--- src/rtl/mcpu_gpu_blit.sv ---
// mcpu_gpu_blit: VRAM fill/copy engine multiplexed with CPU pass-through on the GPU VRAM port
module mcpu_gpu_blit #(
   parameter int ADDR_W = 13
) (
   input  logic              i_clk,
   input  logic              i_reset_n,
   input  logic [2:0]        i_reg_addr,
   input  logic              i_reg_we,
   input  logic [7:0]        i_reg_wdata,
   output logic [7:0]        o_reg_rdata,
   input  logic [ADDR_W-1:0] i_cpu_vram_addr,
   input  logic              i_cpu_vram_we,
   input  logic [7:0]        i_cpu_vram_wdata,
   input  logic              i_cpu_vram_req,
   output logic              o_cpu_stall,
   output logic [ADDR_W-1:0] o_vram_addr,
   output logic              o_vram_we,
   output logic [7:0]        o_vram_wdata,
   input  logic [7:0]        i_vram_rdata,
   output logic              o_busy,
   output logic              o_done_pulse
);
   typedef enum logic [2:0] {S_IDLE, S_FILL, S_CP_RD, S_CP_WR, S_DONE} state_t;
   state_t r_state, w_next;
   logic [12:0]       r_src, r_dst, r_len, r_rem;
   logic [7:0]        r_fill, r_fv, r_byte;
   logic [ADDR_W-1:0] r_sa, r_da, w_step;
   logic              r_rev, r_done;
   logic              w_cmd, w_go, w_abort;
   assign w_cmd   = i_reg_we && (i_reg_addr == 3'd7);
   assign w_go    = w_cmd && i_reg_wdata[0] && (r_state == S_IDLE || r_state == S_DONE);
   assign w_abort = w_cmd && i_reg_wdata[7];
   assign w_step  = r_rev ? '1 : ADDR_W'(1);
   // programming registers; HI bytes keep only the 5 bits that form a 13-bit value
   always_ff @(posedge i_clk or negedge i_reset_n) begin
      if (!i_reset_n) begin
         r_src  <= '0;
         r_dst  <= '0;
         r_len  <= '0;
         r_fill <= '0;
      end else if (i_reg_we) begin
         case (i_reg_addr)
            3'd0: r_src[7:0]  <= i_reg_wdata;
            3'd1: r_src[12:8] <= i_reg_wdata[4:0];
            3'd2: r_dst[7:0]  <= i_reg_wdata;
            3'd3: r_dst[12:8] <= i_reg_wdata[4:0];
            3'd4: r_len[7:0]  <= i_reg_wdata;
            3'd5: r_len[12:8] <= i_reg_wdata[4:0];
            3'd6: r_fill      <= i_reg_wdata;
            default: ;
         endcase
      end
   end
   // state register
   always_ff @(posedge i_clk or negedge i_reset_n) begin
      if (!i_reset_n) r_state <= S_IDLE;
      else            r_state <= w_next;
   end
   // next state: abort from any busy state wins over start and completion
   always_comb begin
      w_next = S_IDLE;
      case (r_state)
         S_IDLE, S_DONE: w_next = w_go ? ((r_len == '0) ? S_DONE : (i_reg_wdata[1] ? S_CP_RD : S_FILL)) : S_IDLE;
         S_FILL:         w_next = w_abort ? S_IDLE : ((r_rem > 13'd1) ? S_FILL : S_DONE);
         S_CP_RD:        w_next = w_abort ? S_IDLE : S_CP_WR;
         S_CP_WR:        w_next = w_abort ? S_IDLE : ((r_rem > 13'd1) ? S_CP_RD : S_DONE);
         default:        w_next = S_IDLE;
      endcase
   end
   // working counters: snapshot on start so later register writes cannot disturb a run
   always_ff @(posedge i_clk or negedge i_reset_n) begin
      if (!i_reset_n) begin
         r_sa   <= '0;
         r_da   <= '0;
         r_rem  <= '0;
         r_fv   <= '0;
         r_rev  <= 1'b0;
         r_byte <= '0;
      end else if (w_go) begin
         r_sa  <= ADDR_W'(r_src);
         r_da  <= ADDR_W'(r_dst);
         r_rem <= r_len;
         r_fv  <= r_fill;
         r_rev <= i_reg_wdata[2];
      end else if (r_state == S_FILL || r_state == S_CP_WR) begin
         r_da  <= r_da + w_step;
         r_rem <= r_rem - 13'd1;
      end else if (r_state == S_CP_RD) begin
         r_sa   <= r_sa + w_step;
         r_byte <= i_vram_rdata;
      end
   end
   // sticky done: set on entering DONE, cleared by an accepted start, untouched by abort
   always_ff @(posedge i_clk or negedge i_reset_n) begin
      if (!i_reset_n)            r_done <= 1'b0;
      else if (w_next == S_DONE) r_done <= 1'b1;
      else if (w_go)             r_done <= 1'b0;
   end
   // outputs: engine owns the VRAM port only while busy, otherwise CPU passes through
   always_comb begin
      o_busy       = (r_state == S_FILL) || (r_state == S_CP_RD) || (r_state == S_CP_WR);
      o_done_pulse = (r_state == S_DONE);
      o_cpu_stall  = o_busy && i_cpu_vram_req;
      o_vram_addr  = o_busy ? ((r_state == S_CP_RD) ? r_sa : r_da) : i_cpu_vram_addr;
      o_vram_we    = o_busy ? (r_state != S_CP_RD) : i_cpu_vram_we;
      o_vram_wdata = o_busy ? ((r_state == S_FILL) ? r_fv : r_byte) : i_cpu_vram_wdata;
   end
   // register readback, free of side effects
   always_comb begin
      o_reg_rdata = 8'h00;
      case (i_reg_addr)
         3'd0: o_reg_rdata = r_src[7:0];
         3'd1: o_reg_rdata = {3'b000, r_src[12:8]};
         3'd2: o_reg_rdata = r_dst[7:0];
         3'd3: o_reg_rdata = {3'b000, r_dst[12:8]};
         3'd4: o_reg_rdata = r_len[7:0];
         3'd5: o_reg_rdata = {3'b000, r_len[12:8]};
         3'd6: o_reg_rdata = r_fill;
         default: o_reg_rdata = {6'b0, r_done, o_busy};
      endcase
   end
endmodule
--- config.mk ---
export PLATFORM = asap7
export DESIGN_NAME = mcpu_gpu_blit
export DESIGN_NICKNAME = d
export VERILOG_FILES = /design/src/rtl/mcpu_gpu_blit.sv
export SDC_FILE = /design/constraint.sdc
export NUM_CORES = 1
export LEC_CHECK = 0
export CAP_MARGIN = 0
export CORE_MARGIN = 1.5
export CORE_UTILIZATION = 64
export CORNER = WC
export CTS_CLUSTER_DIAMETER = 20
export CTS_CLUSTER_SIZE = 12
export DETAILED_ROUTE_END_ITERATION = 12
export DONT_BUFFER_PORTS = 1
export HOLD_SLACK_MARGIN = 3.0
export PLACE_DENSITY_LB_ADDON = 0.25
export SYNTH_ARGS = -nofsm -noshare
export SYNTH_HDL_FRONTEND = slang
export SYNTH_SLANG_ARGS = --single-unit
--- constraint.sdc ---
# times in ps, capacitances in fF
create_clock -name i_clk -period 680 [get_ports i_clk]
set_input_delay 102 -clock i_clk [delete_from_list [all_inputs] [get_ports i_clk]]
set_output_delay 102 -clock i_clk [all_outputs]
set_load 1 [all_outputs]
==> impl_metrics.yaml, run 1 <==
run_status:
  status: "completed"
worst_setup_path:
  crit_chain: "BUFx2 > AND2x2 > AO221x1 > INVx1"
  cp-start-kind: "register"
  max_stage_delay_ps: 159
  crit_start: "r_state[2]"
  r2r_start: "r_state[1]"
  critPathSlowestCell: "DFFASRHQNx1"
  path_class: "register to output pin"
  cp-end-kind: "output pin"
  crit_fanout: 23
  critPathArrivalTime_ps: 538
  critPathRequiredTime_ps: 578
power_and_ir_drop:
  power.static_leakage_nw: 968.1
  p_comb_share_pct: 50.3
  switching_share_pct: 44.09
  p_int_uw: 410.8
  peakVddDrop_v: 0.001890
  seqPwrFrac_pct: 38.7
  power.switching_uw: 324.8
  powerDensity_nw_per_um2: 6524
  pwr-share-clk_pct: 11.0
sta:
  fin_tns_setup_ps: 0
  clock_skew_ps: 7.325
  hold_viol: 0
  slew_headroom_pct: 19.44
  finalSetupViolations: 0
  fin_crit_sh_pct: 94.16
  rsz0062_at_grt: "no"
  tightest_slew_ps: 257.8
  finalCriticalPeriod_ps: 640.3
  fmax_mhz: 1562
  drv_slew: 0
worst_hold_path:
  hp-class: "input port to register"
  hp-start: "i_reg_wdata[1]"
clock_tree:
  cts_tree: "built"
  clkTransAtPathRegs_ps: 47
  clock_sinks: 107
  ctsHoldBuffers: 19
  clk_latency_ps: 100
  cts_max_level: 3
  clockBufferDepth: 2
  cts_buffers: 9
  root_buffer: "BUFx4"
  cts_setup_buffers: 0
cells_and_area:
  antenna_cells: 0
  seqCellArea_um2: 40.56
  syn_to_final_growth_pct: 6.579
  nNetsFinal: 921
  multi_input_comb_area_um2: 56.61
  drive_above_1_share_pct: 15.83
  final_cell_mix: "107 x DFFASRHQNx1, 107 x TIEHIx1, 87 x INVx1, 84 x AO21x1, 64 x NOR2x1"
  n_fill_cell: 847
  fin_util_pct: 69.23
yosys:
  ys_seq_area_share_pct: 38.29
  synthCells: 784
  synthSimpleGateAreaFrac_pct: 23.11
  yosysWarnings: 1
  synthesis.area_um2: 105.9
  synth-xor-area-share_pct: 1.363
  synth-compound-area-share_pct: 28.59
  netlist_top_cells_area: "DFFASRHQNx1 38%, AO21x1 6.9%, NOR2x1 5.3%, BUFx2 3.7%, INVx1 3.6%"
  synth_comb_area_leader: "compound AO/OA/AOI/OAI gates"
  yosysTopAreaCellShare_pct: 38.29
  synth.distinct_cells: 44
  synth_adder_area_share_pct: 0.3854
  synth.largest_area_cell: "DFFASRHQNx1"
  synth_area_per_cell_um2: 0.1351
  synth-seq-cells: 107
grt:
  first_global_vias: 7225
  grt_max_degree: 108
  grt_pass1_wl_um: 3935
  grt_usage_pct: 12.26
  overflow: 0
die:
  fp.dieW_um: 15.87
  dieArea_um2: 251.7
  io_pins: 78
  start_util_pct: 64.96
  dieHeight_um: 15.87
  rows: 47
  core-area_um2: 163.1
detailed_routing:
  drt_iter0_drc: 335
  wl_per_cell_um: 2.641
  via_per_inst: 8.498
  first_pass_iters: 4
  route.detailed.drc: 0
  routed_wirelength_um: 2567
  vias: 8260
  ant_nets: 0
place:
  hpwl_um: 1824
  port_buffers: 0
  gp_congestion: 0.6029
run:
  timing.max_cap.violations: 0
[synthesized netlist by cell type (all sizes together)]
cell type    n
AO221       17
OR2          9
NOR2        65
AO211        1
BUF         62
OR4         15
AOI211       5
NAND2       41
OAI21       13
AO32        13
NAND3        2
XOR2         2
AND2        15
AO31         1
FA           2
OAI22       19
AOI221       1
XNOR2        7
AO22        23
AOI21       23
OR5          4
NOR3        10
AND3        26
OA211        9
TIEHI        1
OA222        5
AOI22       12
OA33         1
AND5        10
INV         89
AO21        85
OR3         22
OA21        27
DFFASRHQN  107
AND4        35
OA22         5
[routing by layer]
metal	wire length, µm	vias up	GRT usage, %
M7	0	-	0
M5	65	2	2.567
M4	431	67	3.881
M1	-	2888	-
M3	1247	824	24.05
M6	0	0	0
M2	822	4479	29.60
[registers in the layout, summed over array words and instances (netlist names)]
signal and count:
r_byte 8, r_da 13, r_done 1, r_dst 13, r_fill 8, r_fv 8, r_len 13, r_rem 13
r_rev 1, r_sa 13, r_src 13, r_state 3
[per-stage QoR]
step	total power, mW	cell area (µm²)	worst slack (ps)	std cells	hold slack [ps]
2_1_floorplan	0.6080	110.6	117.9	890	73.75
3_3_place_gp	0.6376	109.3	144.4	932	78.78
3_5_place_dp	0.6475	109.3	132.9	932	78.68
4_1_cts	0.7308	112.5	37.04	966	3.206
5_1_grt	0.7605	112.9	16.58	972	4.246
6_report	0.7366	112.9	39.73	972	10.08
[worst paths after layout]
kind                                    to  slack (ps)  cells past startpoint
max                        o_vram_wdata[2]          40                      4
min                             r_state[1]          10                      1
max reg2reg                       r_da[11]         117                      5
min reg2reg                        r_fv[3]          83                      1
max in group asynchronous        r_byte[7]         578                      1
min in group asynchronous        r_byte[0]          12                      1
[critical path, delay by kind of cell, from the launching register on]
kind / cells / cell delay (ps)
AO/OA/AOI/OAI: 1 / 50
buffers and inverters: 2 / 152
flip-flops: 1 / 159
AND/OR/NAND/NOR: 1 / 78
[kinds of logic after synthesis]
| group | after synthesis |
|---|---|
| other cells | 1 |
| simple gates | 254 |
| compound gates | 260 |
| xor+xnor | 9 |
| flops | 107 |
| fa+ha+maj | 2 |
| buf+inv | 151 |
[layout make-up]
type / instances / share of cell area, %
timing repair buffer: 35 / 2.363
clock buffer: 11 / 1.175
multi-input combinational: 525 / 50.14
clock inverter: 4 / 0.3487
tie: 107 / 4.145
inverter: 89 / 3.474
sequential: 107 / 35.92
tap: 94 / 2.428
[power groups by stage]
stage / logic [mW] / registers [mW] / clock network, mW
final: 0.370 / 0.285 / 0.0807
after global routing: 0.387 / 0.289 / 0.0851
after CTS: 0.367 / 0.283 / 0.0811
after detailed placement: 0.361 / 0.287 / 0
after global placement: 0.354 / 0.284 / 0
after floorplan: 0.360 / 0.248 / 0
Note: power is estimated with default switching activity, not from simulation.
==> inputs of run 2 (changes only) <==
--- a/config.mk
+++ b/config.mk
@@ -5,6 +5,7 @@
 export SDC_FILE = /design/constraint.sdc
 export NUM_CORES = 1
 export LEC_CHECK = 0
+export ABC_AREA = 1
 export CAP_MARGIN = 0
 export CORE_MARGIN = 1.5
 export CORE_UTILIZATION = 64
==> constraint.sdc (replaced) <==
# times in ps, capacitances in fF
create_clock -name i_clk -period 705 [get_ports i_clk]
set_input_delay 105.75 -clock i_clk [delete_from_list [all_inputs] [get_ports i_clk]]
set_output_delay 105.75 -clock i_clk [all_outputs]
set_load 1 [all_outputs]
==> run 2 against run 1 <==
  * Clock skew is 2.4 ps higher
  * Final cell count is 11% higher
  * Count of clock-buffer cells in the layout stayed put
  * Cell area is 5.7% higher
  * Die area is 3.8% higher
  * Synthesized area is 4.7% higher
  * Global-route usage is 1.4 points lower
  * Largest cell class unchanged
==> impl_metrics.yaml, run 2 <==
run_status:
  status: "completed"
yosys:
  ys_seq_area_share_pct: 36.56
  ys.flop_type: "DFFASRHQNx1"
  synth.largest_area_cell: "DFFASRHQNx1"
  synthesis.area_um2: 110.9
  synth.most_common_cell: "INVx1"
  ys_top_cells_by_count: "151 x INVx1, 116 x NOR2x1, 107 x AO21x1, 107 x DFFASRHQNx1, 68 x NAND2x1"
  synth-seq-cells: 107
  synthCells: 872
  ys_async_sr_fraction_pct: 100.0
  synth.distinct_cells: 36
  netlist_top_cells_area: "DFFASRHQNx1 37%, NOR2x1 9.1%, AO21x1 8.4%, INVx1 6.0%, NAND2x1 5.4%"
  synth_area_per_cell_um2: 0.1272
  yosysTopAreaCellShare_pct: 36.56
  yosysWarnings: 1
power_and_ir_drop:
  switching_share_pct: 45.70
  seqPwrFrac_pct: 27.4
  peakVddDrop_v: 0.002619
  p_int_uw: 471.3
  p_comb_share_pct: 62.9
  pwr-share-clk_pct: 9.7
  power.static_leakage_nw: 1056
  powerDensity_nw_per_um2: 7287
  power.switching_uw: 397.5
die:
  fp.dieW_um: 16.17
  rows: 48
  dieArea_um2: 261.3
  start_util_pct: 65.23
  dieHeight_um: 16.17
  core-area_um2: 170.1
  io_pins: 78
clock_tree:
  clk_latency_ps: 104
  cts_setup_buffers: 0
  clock_sinks: 107
  root_buffer: "BUFx4"
  cts_buffers: 9
  clockBufferDepth: 2
  clkTransAtPathRegs_ps: 50
  cts_tree: "built"
  cts_max_level: 3
  ctsHoldBuffers: 9
sta:
  finalCriticalPeriod_ps: 655.0
  rsz0062_at_grt: "no"
  slew_headroom_pct: 21.73
  clock_skew_ps: 9.703
  fmax_mhz: 1527
  drv_slew: 0
  fin_crit_sh_pct: 92.91
  finalSetupViolations: 0
  tightest_slew_ps: 250.5
  fin_tns_setup_ps: 0
  fin_ws_ps: 50.02
  hold_viol: 0
worst_setup_path:
  path_class: "register to output pin"
  critPathSlowestCell: "DFFASRHQNx1"
  cp-start-kind: "register"
  worstPathBufferInverterCount: 2
  path_delay_family: "buffers and inverters"
  cpMostUsedCell: "BUFx2"
  critPathArrivalTime_ps: 549
  crit_chain: "BUFx2 > AND3x1 > BUFx2 > NAND2x1 > AO22x1"
  cp-end-kind: "output pin"
  critPathRequiredTime_ps: 599
  crit_fanout: 20
  max_stage_delay_ps: 139
place:
  gp_congestion: 0.5796
  hpwl_um: 1824
  dp_slack_ps: 171.1
  placed_cell_area_um2: 116.0
  port_buffers: 0
detailed_routing:
  ant_nets: 0
  dr_wl_m3_um: 1103
  vias: 7947
  first_pass_iters: 4
  drt_iter0_drc: 232
  routed_wirelength_um: 2365
  wl_m4_um: 342
  route.detailed.drc: 0
  wl_per_cell_um: 2.200
  via_per_inst: 7.393
  wl_m2_um: 866
cells_and_area:
  nNetsFinal: 1021
  drive_above_1_share_pct: 15.42
  syn_to_final_growth_pct: 7.596
  final_cell_mix: "151 x INVx1, 116 x NOR2x1, 107 x DFFASRHQNx1, 107 x TIEHIx1, 106 x AO21x1"
  antenna_cells: 0
  final_common_cell: "INVx1"
  fin_util_pct: 70.19
  final_design_area_no_fill_um2: 119.4
grt:
  first_global_vias: 7077
  grt_usage_pct: 10.84
  grt_pass1_wl_um: 3671
  overflow: 0
  grt_max_degree: 108
run:
  timing.max_cap.violations: 0
worst_hold_path:
  hp-class: "input port to async pin"
==> run 2: cell types whose count changed after synthesis, sizes merged, moves of 14 or more <==
cell,delta
NAND2,+32
OAI22,-19
XOR2,+20
OA21,+17
INV,+66
OAI21,+22
AND4,-29
BUF,-27
AND3,-14
AO21,+22
NOR2,+55
==> run 2: stage by stage <==
step / hold slack (ps) / cells / total power, mW
floorplan: 77.50 / 978 / 0.7340
global placement: 81.59 / 1049 / 0.7757
detailed placement: 80.81 / 1049 / 0.7815
CTS: 3.196 / 1074 / 0.8672
global route: 12.52 / 1075 / 0.9031
finish: 14.99 / 1075 / 0.8698
==> run 2: per-layer routing <==
metal	up-vias	GRT usage [%]
M2	4364	26.23
M7	-	0
M4	45	4.063
M5	2	2.001
M6	0	0
M1	2932	-
M3	604	20.84
==> run 2: worst paths after layout <==
kind                                 from              to  slack (ps)  cells after the start
min                             i_reset_n       r_byte[0]          15                      1
max reg2reg                    r_state[0]        r_da[11]         163                      7
min reg2reg                       r_fv[7]         r_fv[7]         101                      2
min in group i_clk         i_reg_wdata[1]      r_state[0]          19                      2
max                            r_state[0]  o_vram_addr[7]          50                      5
max in group asynchronous       i_reset_n         r_sa[0]         598                      1
==> run 2: cells by family (layout without fill, tap and decap cells) <==
group                    count (synthesis)  count (layout)  share of synthesized area [%]
buffers and inverters                  190             191                          8.950
other                                    1             107                        0.03943
flip-flops                             107             107                          36.56
AO/OA/AOI/OAI                          268             268                          25.68
adder cells (fa/ha/maj)                  2               2                         0.3680
XOR/XNOR                                41              41                          5.993
AND/OR/NAND/NOR                        263             263                          22.41
==> run 2: power groups by stage <==
stage          clock network (mW)  logic (mW)  registers, mW
2_1_floorplan                   0       0.502          0.232
3_3_place_gp                    0       0.534          0.241
3_5_place_dp                    0       0.540          0.242
4_1_cts                    0.0843       0.545          0.238
5_1_grt                    0.0886       0.572          0.242
6_report                   0.0844       0.547          0.239
==> run 2: cell type report <==
class | instances | area, µm²
flip-flops and latches | 107 | 40.56
clock buffers | 11 | 1.327
clock inverters | 5 | 1.181
fillers | 922 | 50.69
well taps | 96 | 2.799
inverters | 155 | 6.838
repair buffers | 20 | 1.560
tie cells | 107 | 4.680
multi-input cells | 574 | 60.42
==> inputs of run 3 (changes only) <==
--- a/config.mk
+++ b/config.mk
@@ -14,6 +14,7 @@
 export CTS_CLUSTER_SIZE = 12
 export DETAILED_ROUTE_END_ITERATION = 12
 export DONT_BUFFER_PORTS = 1
+export GPL_TIMING_DRIVEN = 0
 export HOLD_SLACK_MARGIN = 3.0
 export PLACE_DENSITY_LB_ADDON = 0.25
 export SYNTH_ARGS = -nofsm -noshare
==> run 3 against run 2 <==
  * Clock power down 4.1%
  * Hold slack improved by 5.9 ps
  * Critical path type unchanged
  * Utilization rose by 1.1 points
==> impl_metrics.yaml, run 3 (synthesis results as in run 2) <==
run_status:
  status: "completed"
worst_setup_path:
  crit_chain: "INVx2 > AND3x1 > BUFx2 > BUFx2 > NAND2x1 > AO22x1"
  path_class: "register to output pin"
  cpMostUsedCell: "BUFx2"
  cp-start-kind: "register"
  critPathRequiredTime_ps: 599
  crit_start: "r_state[1]"
  cp-end-kind: "output pin"
  r2r_start: "r_rev"
  max_stage_delay_ps: 126
  crit_fanout: 10
  critPathArrivalTime_ps: 559
  worstPathBufferInverterCount: 3
  critPathSlowestCell: "DFFASRHQNx1"
  path_delay_family: "buffers and inverters"
grt:
  grt_pass1_wl_um: 3801
  first_global_vias: 7284
  overflow: 0
  grt_max_degree: 108
  grt_usage_pct: 11.41
clock_tree:
  clock_sinks: 107
  cts_tree: "built"
  clk_latency_ps: 101
  cts_setup_buffers: 0
  root_buffer: "BUFx4"
  ctsHoldBuffers: 5
  cts_buffers: 9
  cts_max_level: 3
  clkTransAtPathRegs_ps: 49
  clockBufferDepth: 2
sta:
  hold_viol: 0
  rsz0062_at_grt: "no"
  finalCriticalPeriod_ps: 664.8
  tightest_slew_ps: 224.9
  finalSetupViolations: 0
  fmax_mhz: 1504
  drv_slew: 0
  fin_crit_sh_pct: 94.30
  timing.hold.ws_ps: 20.94
  fin_tns_setup_ps: 0
  slew_headroom_pct: 29.72
  clock_skew_ps: 8.539
worst_hold_path:
  hp-start: "i_reg_wdata[1]"
  hp-class: "input port to register"
power_and_ir_drop:
  peakVddDrop_v: 0.002372
  seqPwrFrac_pct: 26.6
  power.switching_uw: 404.3
  switching_share_pct: 45.63
  pwr-share-clk_pct: 9.1
  p_int_uw: 480.7
  powerDensity_nw_per_um2: 7309
  p_comb_share_pct: 64.3
  power.static_leakage_nw: 1100
detailed_routing:
  via_per_inst: 7.492
  wl_m4_um: 339
  first_pass_iters: 4
  routed_wirelength_um: 2502
  route.detailed.drc: 0
  vias: 8241
  drt_iter0_drc: 234
  wl_per_cell_um: 2.275
  ant_nets: 0
  dr_wl_m3_um: 1209
  wl_m2_um: 883
run:
  timing.max_cap.violations: 0
place:
  port_buffers: 0
  gp_congestion: 0.6312
  hpwl_um: 1984
cells_and_area:
  antenna_cells: 0
  n_fill_cell: 925
  drive_above_1_share_pct: 17.43
  nNetsFinal: 1046
  final_common_cell: "INVx1"
  final_cell_mix: "151 x INVx1, 116 x NOR2x1, 107 x AO21x1, 107 x DFFASRHQNx1, 107 x TIEHIx1"
  syn_to_final_growth_pct: 9.279
die:
  dieHeight_um: 16.17
  core-area_um2: 170.1
  dieArea_um2: 261.3
  rows: 48
  io_pins: 78
  start_util_pct: 65.23
  fp.dieW_um: 16.17
[run 3: metal layers]
layer | global-route usage (%) | share of wire, % | vias to the layer above
M7 | 0 | 0 | -
M6 | 0 | 0 | 0
M5 | 2.863 | 2.8 | 2
M4 | 2.336 | 14 | 57
M3 | 22.93 | 48 | 650
M2 | 27.52 | 35 | 4550
M1 | - | - | 2982
[run 3: through the flow]
step	power [mW]	instance area, µm²	cells	util, %	setup WS (ps)
2_1_floorplan	0.7340	115.6	978	-	221.0
3_3_place_gp	0.7933	118.4	1074	69.61	164.0
3_5_place_dp	0.7995	118.4	1074	69.61	161.4
4_1_cts	0.8818	120.9	1095	71.07	41.58
5_1_grt	0.9174	121.2	1100	71.29	17.51
6_report	0.8861	121.2	1100	71.29	40.17
[run 3: area by class of cell]
type | instances | area (µm²) | area share (%)
well taps | 96 | 2.799 | 2.309
multi-input cells | 574 | 60.40 | 49.83
inverters | 155 | 6.838 | 5.640
repair buffers | 10 | 0.8311 | 0.6855
plain buffers | 35 | 3.091 | 2.550
clock inverters | 5 | 0.6998 | 0.5773
flip-flops and latches | 107 | 40.56 | 33.46
clock buffers | 11 | 1.327 | 1.094
tie cells | 107 | 4.680 | 3.860
[run 3: worst paths after layout]
check / slack [ps] / depth (start not counted) / to
hold reg to reg: 102 / 2 / r_fv[0]
max in group asynchronous: 602 / 1 / r_da[5]
hold / removal: 21 / 2 / r_state[0]
setup reg to reg: 180 / 12 / r_da[12]
setup / recovery: 40 / 6 / o_vram_addr[5]
min in group asynchronous: 22 / 1 / r_sa[12]
[run 3: power groups by stage]
stage	clock network [mW]	registers (mW)	logic, mW
3_3_place_gp	0	0.238	0.556
3_5_place_dp	0	0.238	0.561
2_1_floorplan	0	0.232	0.502
4_1_cts	0.0813	0.235	0.566
5_1_grt	0.0852	0.238	0.594
6_report	0.0809	0.235	0.570
